**src/rtl/morse_pkg.sv**
```systemverilog
// Shared types and constants for the Morse keyer: FSM states, pattern width,
// default timing values and the leading-one encoder used to find the first emitted bit.
package morse_pkg;

  localparam int PAT_W = 24;
  localparam int IDX_W = $clog2(PAT_W);

  localparam logic [7:0] SPACE_CODE         = 8'h20;
  localparam int         DEF_UNIT_DIV       = 6000000;
  localparam int         DEF_CHAR_GAP_UNITS = 2;
  localparam int         DEF_WORD_GAP_UNITS = 4;

  typedef enum logic [1:0] {
    ST_IDLE,
    ST_LOOKUP,
    ST_SEND,
    ST_GAP
  } state_e;

  // Index of the most significant set bit; 0 for an all-zero pattern.
  function automatic logic [IDX_W-1:0] lead_one(input logic [PAT_W-1:0] pat);
    lead_one = '0;
    for (int i = 0; i < PAT_W; i++) begin
      if (pat[i]) lead_one = IDX_W'(i);
    end
  endfunction

endpackage

```
**src/rtl/morse_unit_timer.sv**
```systemverilog
// Morse unit prescaler: counts 0..UNIT_DIV-1 and pulses tick on the last count.
// A restart forces the count back to 0 so every unit starts with a full period.
module morse_unit_timer
  import morse_pkg::*;
#(
  parameter int UNIT_DIV = DEF_UNIT_DIV
) (
  input  logic clk,
  input  logic rst,
  input  logic restart,
  output logic tick
);

  localparam int             CW   = $clog2(UNIT_DIV);
  localparam logic [CW-1:0]  LAST = CW'(UNIT_DIV - 1);

  logic [CW-1:0] r_cnt;

  assign tick = (r_cnt == LAST);

  // NOTE: clocked state uses non-blocking assignments so every register samples pre-edge values.
  always_ff @(posedge clk) begin
    if (rst || restart || tick) r_cnt <= '0;
    else                        r_cnt <= r_cnt + 1'b1;
  end

endmodule

```
**src/rtl/morse_keyer_ctrl.sv**
```systemverilog
// Sequences one ASCII character through the external pattern lookup and keys the
// returned on/off pattern MSB-first, followed by the character or word gap.
// Optional sidetone output is built when MORSE_SIDETONE_EN is defined.
module morse_keyer_ctrl
  import morse_pkg::*;
#(
  parameter int UNIT_DIV       = DEF_UNIT_DIV,
  parameter int LOOKUP_LAT     = 2,
  parameter int CHAR_GAP_UNITS = DEF_CHAR_GAP_UNITS,
  parameter int WORD_GAP_UNITS = DEF_WORD_GAP_UNITS
`ifdef MORSE_SIDETONE_EN
  ,
  parameter int TONE_DIV       = 62500
`endif
) (
  input  logic             clk,
  input  logic             rst,
  input  logic             in_valid,
  input  logic [7:0]       in_char,
  output logic             in_ready,
  output logic [7:0]       lut_code,
  input  logic [PAT_W-1:0] lut_pat,
  output logic             key_out,
  output logic             busy
`ifdef MORSE_SIDETONE_EN
  ,
  output logic             tone_out
`endif
);

  localparam int GAP_MAX = WORD_GAP_UNITS + CHAR_GAP_UNITS;
  localparam int GW      = (GAP_MAX < 1) ? 1 : $clog2(GAP_MAX + 1);
  localparam int LW      = (LOOKUP_LAT < 1) ? 1 : $clog2(LOOKUP_LAT + 1);

  state_e           r_state, w_state_n;
  logic [7:0]       r_code, w_code_n;
  logic [PAT_W-1:0] r_pat, w_pat_n;
  logic [IDX_W-1:0] r_idx, w_idx_n, w_idx_dec;
  logic [GW-1:0]    r_gap, w_gap_n;
  logic [LW-1:0]    r_lat, w_lat_n;
  logic             r_key, w_key_n;
  logic             w_tick, w_restart;

  assign in_ready  = (r_state == ST_IDLE);
  assign busy      = ~in_ready;
  assign lut_code  = r_code;
  assign key_out   = r_key;
  assign w_idx_dec = r_idx - 1'b1;

  // Hold the timer at 0 outside SEND/GAP and on every state change so each unit is full length.
  assign w_restart = (r_state != ST_SEND && r_state != ST_GAP) || (w_state_n != r_state);

  morse_unit_timer #(.UNIT_DIV(UNIT_DIV)) u_timer (
    .clk     (clk),
    .rst     (rst),
    .restart (w_restart),
    .tick    (w_tick)
  );

  always_ff @(posedge clk) begin
    if (rst) begin
      r_state <= ST_IDLE;
      r_code  <= '0;
      r_pat   <= '0;
      r_idx   <= '0;
      r_gap   <= '0;
      r_lat   <= '0;
      r_key   <= 1'b0;
    end else begin
      r_state <= w_state_n;
      r_code  <= w_code_n;
      r_pat   <= w_pat_n;
      r_idx   <= w_idx_n;
      r_gap   <= w_gap_n;
      r_lat   <= w_lat_n;
      r_key   <= w_key_n;
    end
  end

  // NOTE: every output of this block gets a default first, so no path can infer a latch.
  always_comb begin
    w_state_n = r_state;
    w_code_n  = r_code;
    w_pat_n   = r_pat;
    w_idx_n   = r_idx;
    w_gap_n   = r_gap;
    w_lat_n   = r_lat;
    w_key_n   = r_key;
    unique case (r_state)
      ST_IDLE: begin
        w_key_n = 1'b0;
        if (in_valid) begin
          w_code_n  = in_char;
          w_lat_n   = '0;
          w_state_n = ST_LOOKUP;
        end
      end
      ST_LOOKUP: begin
        if (r_lat == LW'(LOOKUP_LAT)) begin
          w_pat_n = lut_pat;
          if (lut_pat != '0) begin
            // The leading bit is always a 1, so the key rises together with the entry to SEND.
            w_idx_n   = lead_one(lut_pat);
            w_key_n   = 1'b1;
            w_state_n = ST_SEND;
          end else begin
            w_gap_n   = GW'(GAP_MAX);
            w_state_n = (GAP_MAX == 0) ? ST_IDLE : ST_GAP;
          end
        end else begin
          w_lat_n = r_lat + 1'b1;
        end
      end
      ST_SEND: begin
        if (w_tick) begin
          if (r_idx == '0) begin
            w_key_n   = 1'b0;
            w_gap_n   = GW'(CHAR_GAP_UNITS);
            w_state_n = (CHAR_GAP_UNITS == 0) ? ST_IDLE : ST_GAP;
          end else begin
            w_idx_n = w_idx_dec;
            w_key_n = r_pat[w_idx_dec];
          end
        end
      end
      ST_GAP: begin
        w_key_n = 1'b0;
        if (r_gap == '0) begin
          w_state_n = ST_IDLE;
        end else if (w_tick) begin
          w_gap_n = r_gap - 1'b1;
          if (r_gap == GW'(1)) w_state_n = ST_IDLE;
        end
      end
      default: w_state_n = ST_IDLE;
    endcase
  end

`ifdef MORSE_SIDETONE_EN
  localparam int TW = (TONE_DIV < 2) ? 1 : $clog2(TONE_DIV);

  logic [TW-1:0] r_tone_cnt;
  logic          r_tone;

  // Tone phase restarts high on each key rise and is cleared in the same edge the key drops.
  always_ff @(posedge clk) begin
    if (rst || !w_key_n) begin
      r_tone_cnt <= '0;
      r_tone     <= 1'b0;
    end else if (!r_key) begin
      r_tone_cnt <= '0;
      r_tone     <= 1'b1;
    end else if (r_tone_cnt == TW'(TONE_DIV - 1)) begin
      r_tone_cnt <= '0;
      r_tone     <= ~r_tone;
    end else begin
      r_tone_cnt <= r_tone_cnt + 1'b1;
    end
  end

  assign tone_out = r_tone;
`endif

endmodule
```
**config.mk**
```make
export PLATFORM = ihp-sg13g2
export DESIGN_NAME = morse_keyer_ctrl
export DESIGN_NICKNAME = d
export VERILOG_FILES = /design/src/rtl/morse_pkg.sv /design/src/rtl/morse_unit_timer.sv /design/src/rtl/morse_keyer_ctrl.sv
export SDC_FILE = /design/constraint.sdc
export NUM_CORES = 1
export LEC_CHECK = 0
export ABC_AREA = 1
export BUFFER_PORTS_ARGS = -buffer_cell sg13g2_buf_2
export CAP_MARGIN = 20
export CORE_UTILIZATION = 58
export CTS_CLUSTER_DIAMETER = 50
export CTS_CLUSTER_SIZE = 8
export DETAILED_ROUTE_END_ITERATION = 12
export PLACE_DENSITY = 0.84
export SLEW_MARGIN = 0
export SYNTH_ARGS = -nofsm -noshare
export SYNTH_HDL_FRONTEND = slang
export SYNTH_HIERARCHICAL = 1
export SYNTH_SLANG_ARGS = --single-unit
```
**constraint.sdc**
```tcl
create_clock -name clk -period 2.5 [get_ports clk]
set_input_delay 0.625 -clock clk [delete_from_list [all_inputs] [get_ports clk]]
set_output_delay 0.625 -clock clk [all_outputs]
set_load 0.02 [all_outputs]
```
### Word level (Yosys, flattened, before mapping)

Cells that the tools add are included.

* bits of input ports: 35
* output and inout bits: 11
* word-level logic and storage cells: 105
* flip-flop bits (word level): 68

* $add $sub $neg: 4
* bitwise gates (word level): 1
* equal/unequal tests: 19
* reductions and logical operators: 18
* magnitude comparators: 1
* muxes and demuxes: 54

Operators by type and width (count)
* 2-to-1 mux 5 bit: 26
* nonzero test 24 bit: 1
* adder 23 x 1 -> 23 bit (second input constant): 1
* equality test 23 bit (second input constant): 1
* inequality test 2 bit (second input constant): 10
* 2-to-1 mux 2 bit: 9
* 2-to-1 mux 3 bit: 6
* case mux 5 bit (2 select lines): 1
* case mux 3 bit (3 select lines): 1
* case mux 2 bit (4 select lines): 1
* 2-to-1 mux 1 bit: 7
* AND reduction 7 bit: 1
* equality test 2 bit (second input constant): 3
* less-than comparator 5 x 6 -> 1 bit (second input constant): 1
* AND reduction 3 bit: 2
* binary-select mux 1 bit (select 5 bit): 1
* zero test 5 bit: 1
* AND reduction 5 bit: 1
* subtractor 5 x 1 -> 5 bit (second input constant): 1
* inequality test 2 x 1 -> 1 bit (second input constant): 2
* case mux 2 bit (2 select lines): 1
* AND reduction 2 bit: 2
* nonzero test 2 bit: 2
* equality test 3 x 1 -> 1 bit (second input constant): 1
* 12 further kinds: 14

### Depth between registers and ports, before layout

Gate-level depths: netlist of the first run.

* depth after elaboration: 26
* gate-level depth with buffers: 25
* mapped depth without buffers: 25

### Hierarchy

The synthesis of the first run kept the hierarchy.

By module, submodules not included
* morse_keyer_ctrl: seq. area each 2204.5 um^2, area each 4584.7 um^2, times used 1, cells each 329
* morse_unit_timer: seq. area each 1126.7 um^2, area each 1955.9 um^2, times used 1, cells each 126

### Worst setup path before layout of the first run

No wires, ideal clock.

* path type: in2reg
* from: input lut_pat[5]
* to: register u_timer.r_cnt[10]
* path buffers: 1
* path slack: 0.574 ns
* library setup time: 0.129 ns
* arrival time: 1.797 ns
* stages on the path: 14
* path through: inv_1 nand2_1 nor2b_1 nand4_1 or3_1 nand2b_1 nor4_1 a21oi_1 nor2_1 inv_1 nor2_1 inv_1 buf_1 nor3_1

* cells in the longest elaborated chain, start to end: 8

RTL lines
* start: declaration: RTL line morse_keyer_ctrl.sv:22 `input logic [PAT_W-1:0] lut_pat,`
* nonzero test 24 bit: RTL line morse_keyer_ctrl.sv:101 `if (lut_pat != '0) begin`
* 2-to-1 mux 1 bit: RTL line morse_keyer_ctrl.sv:101
* 2-to-1 mux 2 bit: RTL line morse_keyer_ctrl.sv:99 `if (r_lat == LW'(LOOKUP_LAT)) begin`
* case mux 2 bit (4 select lines): RTL line morse_keyer_ctrl.sv:89 `unique case (r_state)`
* inequality test 2 bit: RTL line morse_keyer_ctrl.sv:51 `assign w_restart = (r_state != ST_SEND && r_state != ST_GAP) || (w_state_n != r_state);`
* logical OR 1 bit: RTL line morse_keyer_ctrl.sv:51
* net w_restart: RTL line morse_keyer_ctrl.sv:42 `logic w_tick, w_restart;`
* logical OR 1 bit (2 in series): RTL line morse_unit_timer.sv:23 `if (rst || restart || tick) r_cnt <= '0;`
* end signal: assignment: RTL line morse_unit_timer.sv:24 `else r_cnt <= r_cnt + 1'b1;`
* end: declaration: RTL line morse_unit_timer.sv:17 `logic [CW-1:0] r_cnt;`

The timed path passes the listed nets, and every way through them passes these cells.
A chain may end at the register's enable or synchronous reset.

### Worst setup path in the final report of the first run

* from: register u_timer.r_cnt[0]
* to: register u_timer.r_cnt[16]

* cells in the longest elaborated chain, start to end: 8

RTL lines
* equality test 23 bit *: RTL line morse_unit_timer.sv:19 `assign tick = (r_cnt == LAST);`
* net w_tick: RTL line morse_keyer_ctrl.sv:42
* 2-to-1 mux 2 bit: RTL line morse_keyer_ctrl.sv:130 `end else if (w_tick) begin`
* 2-to-1 mux 2 bit: RTL line morse_keyer_ctrl.sv:128 `if (r_gap == '0) begin`
* case mux 2 bit (4 select lines) *: RTL line morse_keyer_ctrl.sv:89
* inequality test 2 bit *: RTL line morse_keyer_ctrl.sv:51
* logical OR 1 bit *: RTL line morse_keyer_ctrl.sv:51
* net w_restart: RTL line morse_keyer_ctrl.sv:42
* logical OR 1 bit * (2 in series): RTL line morse_unit_timer.sv:23

The timed path passes the listed nets; every way through them passes the cells marked *.

==> metrics.md, run 1 <==
| Metric | Value |
|---|---|
| H-tree levels | 4 |
| Final Skew | roughly 0.0044 ns |
| Drt total wl | 12000 um |
| Filler cell count | approximately 510 |
| Critical-path maximum fanout | 8 |
| Final instance area | 7950 sq um |
| Final period util | 0.895 |
| Reg2reg start | u_timer/r_cnt[0] |
| First-pass GRT wire length | 20200 um |
| Minimum clock period | 2.24 ns |
| Longest Clk Path Bufs | 2 |
| Hold WS | 0.281 ns |
| Fmax achieved | 447 MHz |
| Synthesized instance count | around 460 |
| Fraction of final layout cells sized beyond drive strength 1 | 0.149 |
| TritonCTS clock tree | built |
| Number of cell rows | 27 |
| Power per Cell Area | 313 nW/um^2 |
| Setup TNS Final | 0 ns |
| Final Hold Viols | 0 |
| Gr usage total | 0.0886 |
| Initial Util | 0.607 |
| Area Growth Syn to Fin | 21.6% |
| Setup WS post-layout | 0.263 ns |
| Worst-path cell chain | nand2_2, nor3_2, nand4_1, buf_1, nor2_1, o21ai_1, nand2_1, inv_1, nor4_1, a21oi_1, nor2_1, inv_1, nor2_1, inv_1, buf_1, nor3_1 |
| Static Leakage | 213 nW |
| IR drop worst, VDD | approximately 3.3 mV |
| Hold Path Class | register to register |
| Drt wl/cell | 19.8 um |
| Hold depth | 1 |
| Vias in the first global route | 3375 |
| Net switching power figure | 0.430 mW |
| CTS root buffer | buf_4 |
| DR pass1 iterations | 4 |
| DP Worst Slack | approximately 0.25 ns |
| CP max-delay cell | dfrbpq_1 |
| Initial antenna violation count | 0 |
| Post-Syn Area | 6540 sq um |
| Worst Hold Path EP | u_timer/r_cnt[0] |
| Logic gate share of total power | 0.067 |
| Critical Path End Type | register |
| Top post-synthesis cells by area | dfrbpq_1 (51%), a21oi_1 (6.8%), inv_1 (6.4%) |
| Clock power frac | 0.323 |
| Flops & latches, synth | 68 |
| Hold Startpoint | u_timer/r_cnt[0] |
| Sequential share of the synthesized area | 0.509 |
| GRT overflow | 0 |
| Yosys top cell area share | 0.509 |
| Antenna diodes | 0 |
| Slowest cell delay on critical path | 0.20 ns |
| Die height | 141 um |
| DR vias | ~3300 |
| CTS buffer count | 17 |
| Switching share of power | 0.173 |
| Largest net degree at the start of global routing | 17 |
| Placed Area | 7490 sq um |
| RSZ-0062 raised after global routing | no |
| Postcts setup bufs | 0 |
| End-of-flow core utilization | 0.738 |
| Detailed-route DRC error count | 0 |
| Tap Count | 0 |
| Startpoint Class | register |
| Worst-path clk slew | 0.03 ns |
| Final Max Slew Viols | 0 |
| Max-cap violations | 0 |
| Layout Nets | 629 |
| Reg power frac | 0.610 |
| CP startpoint | u_timer/r_cnt[0] |
| CTS resizes | 0 |
| Relative slew margins | 0.890 |
| Post-detail-place hpwl | 9540 um |
| Crit Reg-Reg Endpoint | u_timer/r_cnt[16] |
| Setup violations, final | 0 |
| Failing checks | fanout limit |
| IO Pins | 46 |
| Netlist cell types | 32 |
| Final ANT Viol Nets | 0 |
| Largest area contributor in the netlist | dfrbpq_1 |
| Die ar. | 19900 sq um |
| Worst path required time | between 2 and 3 ns |
| Flop-to-flop setup slack | 0.26 ns |
| Pint | 2.06 mW |
| Worst slew pin tran | around 0.28 ns |
| Clk sinks | 68 |
| Status | finished with violations |
| Hold Buf Count CTS | 0 |
| Gpl congestion | 0.501 |
| Non-filler cells, final | 604 |
| Pins over their fanout limit | 1 |
| Initial DRC count | 233 |
| Worst skew pair latency | 0.33 ns |
| Dpl cells | 575 |
| Ys Warns | 4 |
| Crit Path Class | register to register |
| Mapped Avg Cell Area | 14.4 sq um |
| Worst EP arrival | 2.42 ns |
| R2R cell count | 16 |
| Crit path max-delay family | simple AND/OR/NAND/NOR gates |
| Die Wd | 141 um |
| Tot Pwr | 2.49 mW |
| Buf/Inv on CP | 5 |
| Core Footprint | ~11000 sq um |
| Port Buffers | 45 |
| Vias/cell | 5.38 |
==> area by class of cell <==
cell class / instances / area (sq um) / area share
sequential: 68 / 3330 / 0.419
inverter: 80 / 448 / 0.0564
clock buffer: 17 / 392 / 0.0493
tie: 68 / 494 / 0.0621
clock inverter: 12 / 65.3 / 0.00822
timing repair buffer: 64 / 546 / 0.0687
multi-input combinational: 295 / 2670 / 0.336
==> cell usage in the layout (no fill, tap or decap), drive strengths merged, types with 13 or more instances in the layout <==
cell    count
buf        81
nand3      13
nand2      58
nor3       27
inv        92
dfrbpq     68
nor2       53
a21oi      51
o21ai      46
tiehi      68
==> power groups by stage <==
stage / sequential (mW) / combinational (mW) / clock [mW]
after floorplan: 1.53 / 0.0972 / 0
after global placement: 1.53 / 0.159 / 0
after detailed placement: 1.53 / 0.163 / 0
after CTS: 1.52 / 0.164 / 0.816
after global routing: 1.52 / 0.187 / 0.867
final: 1.52 / 0.167 / 0.803
==> flip-flops by register name, indices dropped and copies added (netlist names) <==
| register | cells |
|---|---|
| key_out | 1 |
| lut_code | 8 |
| r_gap | 3 |
| r_idx | 5 |
| r_lat | 2 |
| r_pat | 24 |
| r_state | 2 |
| u_timer/r_cnt | 23 |
==> synthesized netlist by cell type (all sizes together) <==
master / instances
inv: 80
dfrbpq: 68
nand2: 58
nor2: 53
a21oi: 51
o21ai: 46
nor3: 27
nand3: 13
buf: 10
nand4: 9
a22oi: 8
nor4: 8
nand2b: 7
nor2b: 6
a221oi: 2
tiehi: 2
a21o: 1
and2: 1
and3: 1
and4: 1
nand3b: 1
or3: 1
xnor2: 1
==> per-layer routing <==
| metal | wire, um | track usage |
|---|---|---|
| Metal3 | 4850 | 0.129 |
| Metal5 | 0 | 0 |
| Metal2 | 6720 | 0.237 |
| Metal4 | 384 | 0.000468 |
==> worst max-delay path by stage <==
stage,endpoint,slack (ns),cells after the start
after floorplan,u_timer/r_cnt[10],0.57,14
after global placement,u_timer/r_cnt[15],0.37,15
after detailed placement,u_timer/r_cnt[16],0.25,15
after CTS,u_timer/r_cnt[16],0.27,16
after global routing,u_timer/r_cnt[16],0.03,16
final,u_timer/r_cnt[16],0.26,16
==> cells by family after synthesis <==
| kind of cell | after synthesis | synth area share |
|---|---|---|
| and+or+nand+nor | 186 | 0.251 |
| AOI/OAI and AO/OA | 108 | 0.156 |
| buffers and inverters | 90 | 0.0796 |
| DFF | 68 | 0.509 |
| other | 2 | 0.00222 |
| xor gates and xnor gates | 1 | 0.00222 |
(Power assumes the default switching activity.)
==> inputs of run 2 (changes only) <==
--- a/config.mk
+++ b/config.mk
@@ -5,14 +5,14 @@
 export SDC_FILE = /design/constraint.sdc
 export NUM_CORES = 1
 export LEC_CHECK = 0
-export ABC_AREA = 1
 export BUFFER_PORTS_ARGS = -buffer_cell sg13g2_buf_2
 export CAP_MARGIN = 20
-export CORE_UTILIZATION = 58
+export CORE_UTILIZATION = 59
 export CTS_CLUSTER_DIAMETER = 50
 export CTS_CLUSTER_SIZE = 8
 export DETAILED_ROUTE_END_ITERATION = 12
 export PLACE_DENSITY = 0.84
+export SETUP_SLACK_MARGIN = 0.4
 export SLEW_MARGIN = 0
 export SYNTH_ARGS = -nofsm -noshare
 export SYNTH_HDL_FRONTEND = slang
==> constraint.sdc (replaced) <==
create_clock -name clk -period 2.2 [get_ports clk]
set_input_delay 0.55 -clock clk [delete_from_list [all_inputs] [get_ports clk]]
set_output_delay 0.55 -clock clk [all_outputs]
set_load 0.02 [all_outputs]
==> run 2 against run 1 <==
The run still ends with fanout limit unresolved; synthesized cell count rose by 2.9%; combinational power fell by 16%; first-iteration DRC count rose by 70%; critical path depth fell by 6; critical path type unchanged; largest cell class is now multi-input combinational cells; highest routed layer is now Metal5.
==> metrics.md, run 2 <==
| Metric | Value |
|---|---|
| Status | finished with violations (unchanged) |
| Failing checks | fanout limit (unchanged) |
| Hold Buf Count CTS | 0 (unchanged) |
| CTS root buffer | buf_4 (unchanged) |
| Detailed-route DRC error count | 0 (unchanged) |
| Critical Path End Type | register (unchanged) |
| Max reg flops | 24 (unchanged) |
| Most common cell after layout, fill and taps aside | nand2_1 (was inv_1) |
| Netlist cell types | 34 (was 32) |
| Switching share of power | 0.163 (was 0.173) |
| Worst path required time | 2.38 ns (was 2.69 ns) |
| Tap Count | 0 (unchanged) |
| RSZ-0062 raised after global routing | yes (was no) |
| GRT overflow | 0 (unchanged) |
| Power per Cell Area | 322 nW/um^2 (was 313 nW/um^2) |
| H-tree levels | 4 (unchanged) |
| Mapped Avg Cell Area | 15.1 sq um (was 14.4 sq um) |
| Post-Syn Area | 7080 sq um (was 6540 sq um) |
| DR pass1 iterations | 4 (unchanged) |
| Final ANT Viol Nets | 0 (unchanged) |
| Worst slew pin tran | 0.423 ns (was 0.276 ns) |
| Sequential share of the synthesized area | 0.471 (was 0.509) |
| Most flop-heavy register | r_pat (unchanged) |
| Final Max Slew Viols | 0 (unchanged) |
| DP Worst Slack | 0.136 ns (was 0.248 ns) |
| Dpl cells | 582 (was 575) |
| Prevailing post-synth register cell | dfrbpq_1 (unchanged) |
| Pint | 2.31 mW (was 2.06 mW) |
| Die ar. | 20900 sq um (was 19900 sq um) |
| Worst Hold Path EP | lut_code[6] (was u_timer/r_cnt[0]) |
| Die Wd | 145 um (was 141 um) |
| Layout Nets | 655 (was 629) |
| Setup TNS Final | 0 ns (unchanged) |
| Antenna diodes | 0 (unchanged) |
| Flop-to-flop setup slack | 0.40 ns (was 0.26 ns) |
| Placed Area | 7960 sq um (was 7490 sq um) |
| Synthesized instance count | 468 (was 455) |
| Final Skew | 0.00502 ns (was 0.00444 ns) |
| Number of cell rows | 28 (was 27) |
| Hold WS | 0.297 ns (was 0.281 ns) |
| Drt wl/cell | 22.0 um (was 19.8 um) |
| Longest Clk Path Bufs | 2 (unchanged) |
| Largest area contributor in the netlist | dfrbpq_1 (unchanged) |
| Fraction of final layout cells sized beyond drive strength 1 | 0.125 (was 0.149) |
| End-of-flow core utilization | 0.744 (was 0.738) |
| Clock power frac | 0.333 (was 0.323) |
| Initial Util | 0.614 (was 0.607) |
| R2R cell count | 10 (was 16) |
| Top post-synthesis cells by area | dfrbpq_1 (47%), nand2_1 (8.9%), a21oi_1 (6.8%) (was dfrbpq_1 (51%), a21oi_1 (6.8%), inv_1 (6.4%)) |
| Relative slew margins | 0.831 (was 0.890) |
| Setup WS post-layout | 0.395 ns (was 0.263 ns) |
| Most frequent cell after synthesis | nand2_1 (was inv_1) |
| Crit Reg-Reg Endpoint | r_idx[4] (was u_timer/r_cnt[16]) |
| Logic gate share of total power | 0.051 (was 0.067) |
| Net switching power figure | 0.451 mW (was 0.430 mW) |
| Final period util | 0.820 (was 0.895) |
| Core Footprint | 11500 sq um (was 10800 sq um) |
| Hold Path Class | register to register (unchanged) |
| TritonCTS clock tree | built (unchanged) |
| Minimum clock period | 1.80 ns (was 2.24 ns) |
| Pins over their fanout limit | 1 (unchanged) |
| Fmax achieved | 554 MHz (was 447 MHz) |
| Crit Path Class | register to register (unchanged) |
| IR drop worst, VDD | 4.43 mV (was 3.29 mV) |
| Reg2reg start | u_timer/r_cnt[0] (unchanged) |
| Largest net degree at the start of global routing | 17 (unchanged) |
| Top cells by count, synth | nand2_1 (87), dfrbpq_1 (68), a21oi_1 (53) (was inv_1 (77), dfrbpq_1 (68), a21oi_1 (49), nor2_1 (49)) |
| Filler cell count | 531 (was 514) |
| Area Growth Syn to Fin | 21.3% (was 21.6%) |
| Initial antenna violation count | 0 (unchanged) |
| Static Leakage | 223 nW (was 213 nW) |
| Flops & latches, synth | 68 (unchanged) |
| Gr usage total | 0.0905 (was 0.0886) |
| Tot Pwr | 2.76 mW (was 2.49 mW) |
| Die height | 145 um (was 141 um) |
| Critical-path maximum fanout | 5 (was 8) |
| First-pass GRT wire length | 22000 um (was 20200 um) |
| Worst EP arrival | 1.99 ns (was 2.42 ns) |
| Worst-path clk slew | 0.03 ns (about the same) |
| Clk sinks | 68 (unchanged) |
| Hold depth | 2 (was 1) |
| Reg power frac | 0.616 (was 0.610) |
| Setup violations, final | 0 (unchanged) |
| Final Hold Viols | 0 (unchanged) |
| IO Pins | 46 (unchanged) |
| Drt total wl | 13900 um (was 12000 um) |
| Yosys top cell area share | 0.471 (was 0.509) |
| Worst skew pair latency | 0.33 ns (about the same) |
| Ys Warns | 4 (unchanged) |
| DR vias | 3745 (was 3251) |
| Vias in the first global route | 3579 (was 3375) |
| Non-filler cells, final | 630 (was 604) |
| Vias/cell | 5.94 (was 5.38) |
| Commonest cells after routing, fill and taps aside | nand2_1 (86), tiehi (68), dfrbpq_1 (65) (was inv_1 (89), dfrbpq_1 (68), tiehi (68)) |
| Hold Startpoint | lut_code[6] (was u_timer/r_cnt[0]) |
| Gpl congestion | 0.476 (was 0.501) |
| Max-cap violations | 0 (unchanged) |
| Initial DRC count | 397 (was 233) |
| Port Buffers | 45 (unchanged) |
| Startpoint Class | register (unchanged) |
| CTS buffer count | 17 (unchanged) |
| Final instance area | 8580 sq um (was 7950 sq um) |
| Post-detail-place hpwl | 10400 um (was 9540 um) |
==> run 2: cell types whose count changed after synthesis, sizes merged, moves of 5 or more <==
cell | previous run | this run
inv | 80 | 16
a221oi | 2 | 8
and4 | 1 | 7
and2 | 1 | 6
or4 | 0 | 5
buf | 10 | 21
xor2 | 0 | 13
o21ai | 46 | 28
nand2 | 58 | 88
nor3 | 27 | 13
nand3b | 1 | 6
==> run 2: timing repair <==
item / CTS / global route
setup endpoints to repair: 19 / 20
pin swaps: 2 / 9
setup buffers: 4 / 15
resized for setup: 2 / 6
==> run 2: logic make-up (layout without fill, tap and decap cells) <==
kind of cell,Yosys count,count (layout),synth area share
simple gates,237,237,0.297
flops,68,68,0.471
compound gates,101,101,0.139
mux,5,5,0.0156
buf+inv,37,133,0.0377
xor+xnor,18,18,0.0369
other cells,2,68,0.00205
==> run 2: metal layers <==
layer   up-vias  wire (um)  global-route usage
Metal2     1689       7540               0.239
Metal1     1922          -                   -
Metal4        2        672             0.00241
Metal3      132       5650               0.134
Metal5        -         18                   0
==> run 2: cell type report <==
class	instances	area, sq um	share of cell area
clock buffers	17	392	0.0457
clock inverters	12	65.3	0.00761
inverters	16	87.1	0.0102
multi-input cells	361	3480	0.406
flip-flops and latches	68	3340	0.389
tie cells	68	494	0.0575
repair buffers	88	726	0.0846
==> run 2: worst max path at each step <==
| stage | to | start | slack [ns] |
|---|---|---|---|
| after floorplan | r_idx[2] | u_timer/r_cnt[1] | 0.44 |
| after global routing | r_idx[4] | u_timer/r_cnt[0] | 0.26 |
| final | r_idx[4] | u_timer/r_cnt[0] | 0.40 |
| after detailed placement | r_idx[2] | u_timer/r_cnt[0] | 0.14 |
| after CTS | r_idx[1] | u_timer/r_cnt[0] | 0.43 |
| after global placement | r_idx[2] | u_timer/r_cnt[1] | 0.21 |
==> run 2: power by group through the flow <==
stage	sequential (mW)	combinational, mW	clock [mW]
finish	1.70	0.140	0.918
global route	1.70	0.156	1.00
CTS	1.70	0.136	0.932
detailed placement	1.72	0.136	0
global placement	1.72	0.134	0
floorplan	1.72	0.0707	0
==> run 2: worst max-delay path: stages, from the launching register on <==
cell and delay (ns):
dfrbpq_2 0.21, nand4_1 0.20, nor4_2 0.21, nand2_2 0.10
nor3_2 0.15, nand3b_1 0.16, a21o_1 0.14, a22oi_1 0.12
buf_2 0.15, o21ai_1 0.06, a221oi_1 0.16
==> inputs of run 3 (changes only) <==
==> constraint.sdc (replaced) <==
create_clock -name clk -period 1.76 [get_ports clk]
set_input_delay 0.44 -clock clk [delete_from_list [all_inputs] [get_ports clk]]
set_output_delay 0.44 -clock clk [all_outputs]
set_load 0.02 [all_outputs]
==> run 3 against run 2 <==
Largest power group unchanged; the flow still finishes with violations (fanout limit); hold slack got worse by 0.013 ns; clock power rose by 25%; sequential share of layout area down 1.2 points; fmax is 8.6% higher; worst setup slack got worse by 0.30 ns; sequential power increased by 25%; critical path type unchanged; non-clock buffer count up 14; clock skew hardly changed; final area rose by 3.2%; register-to-register slack got worse by 0.30 ns; power up 25%; critical path depth unchanged.
==> metrics.md, run 3 (synthesized netlist as in run 2, its figures left out) <==
| Metric | Value |
|---|---|
| Most common cell after layout, fill and taps aside | nand2_1 (unchanged) |
| Fmax achieved | 602 MHz (was 554 MHz) |
| Static Leakage | 208 nW (was 223 nW) |
| Logic gate share of total power | 0.052 (was 0.051) |
| Final ANT Viol Nets | 0 (unchanged) |
| Vias/cell | 5.86 (was 5.94) |
| Gpl congestion | 0.474 (was 0.476) |
| Worst EP arrival | 1.83 ns (was 1.99 ns) |
| Final Hold Viols | 0 (unchanged) |
| GRT overflow | 0 (unchanged) |
| Relative slew margins | 0.816 (was 0.831) |
| Initial DRC count | 303 (was 397) |
| Net switching power figure | 0.569 mW (was 0.451 mW) |
| Hold Buf Count CTS | 0 (unchanged) |
| Largest net degree at the start of global routing | 17 (unchanged) |
| Number of cell rows | 28 (unchanged) |
| Max-cap violations | 0 (unchanged) |
| Worst path required time | 1.93 ns (was 2.38 ns) |
| Worst-path clk slew | 0.03 ns (about the same) |
| Vias in the first global route | 3780 (was 3579) |
| Pint | 2.89 mW (was 2.31 mW) |
| Clock power frac | 0.332 (was 0.333) |
| Hold WS | 0.284 ns (was 0.297 ns) |
| Worst-path cell chain | nor4_1, and2_1, nand2_2, nor3_2, nand3b_1, a21o_1, a22oi_1, buf_2, o21ai_1, a221oi_1 (was nand4_1, nor4_2, nand2_2, nor3_2, nand3b_1, a21o_1, a22oi_1, buf_2, o21ai_1, a221oi_1) |
| Pins over their fanout limit | 1 (unchanged) |
| Final Skew | 0.00498 ns (was 0.00502 ns) |
| Crit Path Class | register to register (unchanged) |
| Initial antenna violation count | 0 (unchanged) |
| Longest Clk Path Bufs | 2 (unchanged) |
| Detailed-route DRC error count | 0 (unchanged) |
| CTS root buffer | buf_4 (unchanged) |
| Post-detail-place hpwl | 10600 um (was 10400 um) |
| Power per Cell Area | 390 nW/um^2 (was 322 nW/um^2) |
| CTS buffer count | 17 (unchanged) |
| Drt wl/cell | 22.6 um (was 22.0 um) |
| IR drop worst, VDD | 6.93 mV (was 4.43 mV) |
| Initial Util | 0.614 (unchanged) |
| Critical Path End Type | register (unchanged) |
| IO Pins | 46 (unchanged) |
| Slowest cell delay on critical path | 0.21 ns (about the same) |
| Die height | 145 um (unchanged) |
| Failing checks | fanout limit (unchanged) |
| Drt total wl | 14600 um (was 13900 um) |
| Setup TNS Final | 0 ns (unchanged) |
| DR pass1 iterations | 4 (unchanged) |
| Core Footprint | 11500 sq um (unchanged) |
| Final Max Slew Viols | 0 (unchanged) |
| TritonCTS clock tree | built (unchanged) |
| Setup violations, final | 0 (unchanged) |
| Flop-to-flop setup slack | 0.1 ns (was 0.40 ns) |
| Max reg flops | 24 (unchanged) |
| Tap Count | 0 (unchanged) |
| Antenna diodes | 0 (unchanged) |
| Hold Path Class | primary input to register (was register to register) |
| Status | finished with violations (unchanged) |
| Minimum clock period | 1.66 ns (was 1.80 ns) |
| CP startpoint | u_timer/r_cnt[13] (was u_timer/r_cnt[0]) |
| Fraction of final layout cells sized beyond drive strength 1 | 0.193 (was 0.125) |
| Die Wd | 145 um (unchanged) |
| Worst slew pin tran | 0.461 ns (was 0.423 ns) |
| Port Buffers | 45 (unchanged) |
| Final period util | 0.944 (was 0.820) |
| First-pass GRT wire length | 22900 um (was 22000 um) |
| Clk sinks | 68 (unchanged) |
| Placed Area | 8140 sq um (was 7960 sq um) |
| Final instance area | 8850 sq um (was 8580 sq um) |
| Layout Nets | 669 (was 655) |
| Reg2reg start | u_timer/r_cnt[13] (was u_timer/r_cnt[0]) |
| Filler cell count | 528 (was 531) |
| Most flop-heavy register | r_pat (unchanged) |
| Switching share of power | 0.165 (was 0.163) |
| RSZ-0062 raised after global routing | yes (unchanged) |
| Die ar. | 20900 sq um (unchanged) |
| Critical-path maximum fanout | 6 (was 5) |
| Commonest cells after routing, fill and taps aside | nand2_1 (85), tiehi (68), dfrbpq_1 (63) (was nand2_1 (86), tiehi (68), dfrbpq_1 (65)) |
| Hold Startpoint | in_char[7] (was lut_code[6]) |
| DR vias | 3777 (was 3745) |
| Gr usage total | 0.0934 (was 0.0905) |
| Area Growth Syn to Fin | 25.1% (was 21.3%) |
| H-tree levels | 4 (unchanged) |
| Worst skew pair latency | 0.33 ns (about the same) |
| CP max-delay cell | dfrbpq_1 (was dfrbpq_2) |
| Reg power frac | 0.615 (was 0.616) |
| Startpoint Class | register (unchanged) |
## run 3: cell count changes in the layout (fill, tap and decap cells not counted), sizes merged
cell | before | now
buf | 105 | 119
## run 3: final cells by class
class                           instances  area, sq um  share of cell area
Clock buffer                           17          392              0.0443
Timing Repair Buffer                  102          865              0.0978
Sequential cell                        68         3340               0.377
Multi-Input combinational cell        361         3610               0.408
Inverter                               16         87.1             0.00984
Clock inverter                         12         65.3             0.00738
Tie cell                               68          494              0.0557
## run 3: worst max-delay path: cells and delay by family (launching register included)
family / cells / cell delay, ns
DFF: 1 / 0.21
buffers and inverters: 1 / 0.14
AOI/OAI and AO/OA: 4 / 0.52
and+or+nand+nor: 5 / 0.65
## run 3: per-layer routing
metal	wire [um]	GRT usage	vias to the layer above
Metal1	-	-	1947
Metal2	7720	0.245	1711
Metal3	6010	0.140	117
Metal4	815	0.00263	2
Metal5	9	0	-
## run 3: through the flow
step                      std cells  setup WS [ns]   util  total power [mW]
final                           644         0.0985  0.768              3.46
after detailed placement        595         0.0705  0.706              2.32
after CTS                       640          0.217  0.759              3.47
after global placement          595          0.126  0.706              2.31
after floorplan                 534          0.152      -              2.24
after global routing            644         0.0171  0.768              3.57
## run 3: path summary, 6_finish.rpt
path	end	cells after the start
hold / removal	lut_code[7]	3
setup / recovery	r_idx[1]	10
hold reg to reg	lut_code[7]	2
setup reg to reg	r_idx[1]	10
## run 3: repair_timing
action	4_1_cts	5_1_grt
pin swaps	14	15
resized for setup	14	20
setup endpoints to repair	33	53
setup buffers	16	4
## run 3: power by group through the flow
stage               Combinational, mW  Sequential (mW)  Clock (mW)
floorplan                      0.0889             2.15           0
global placement                0.167             2.15           0
detailed placement              0.171             2.15           0
CTS                             0.173             2.13        1.17
global route                    0.200             2.13        1.24
finish                          0.181             2.13        1.15
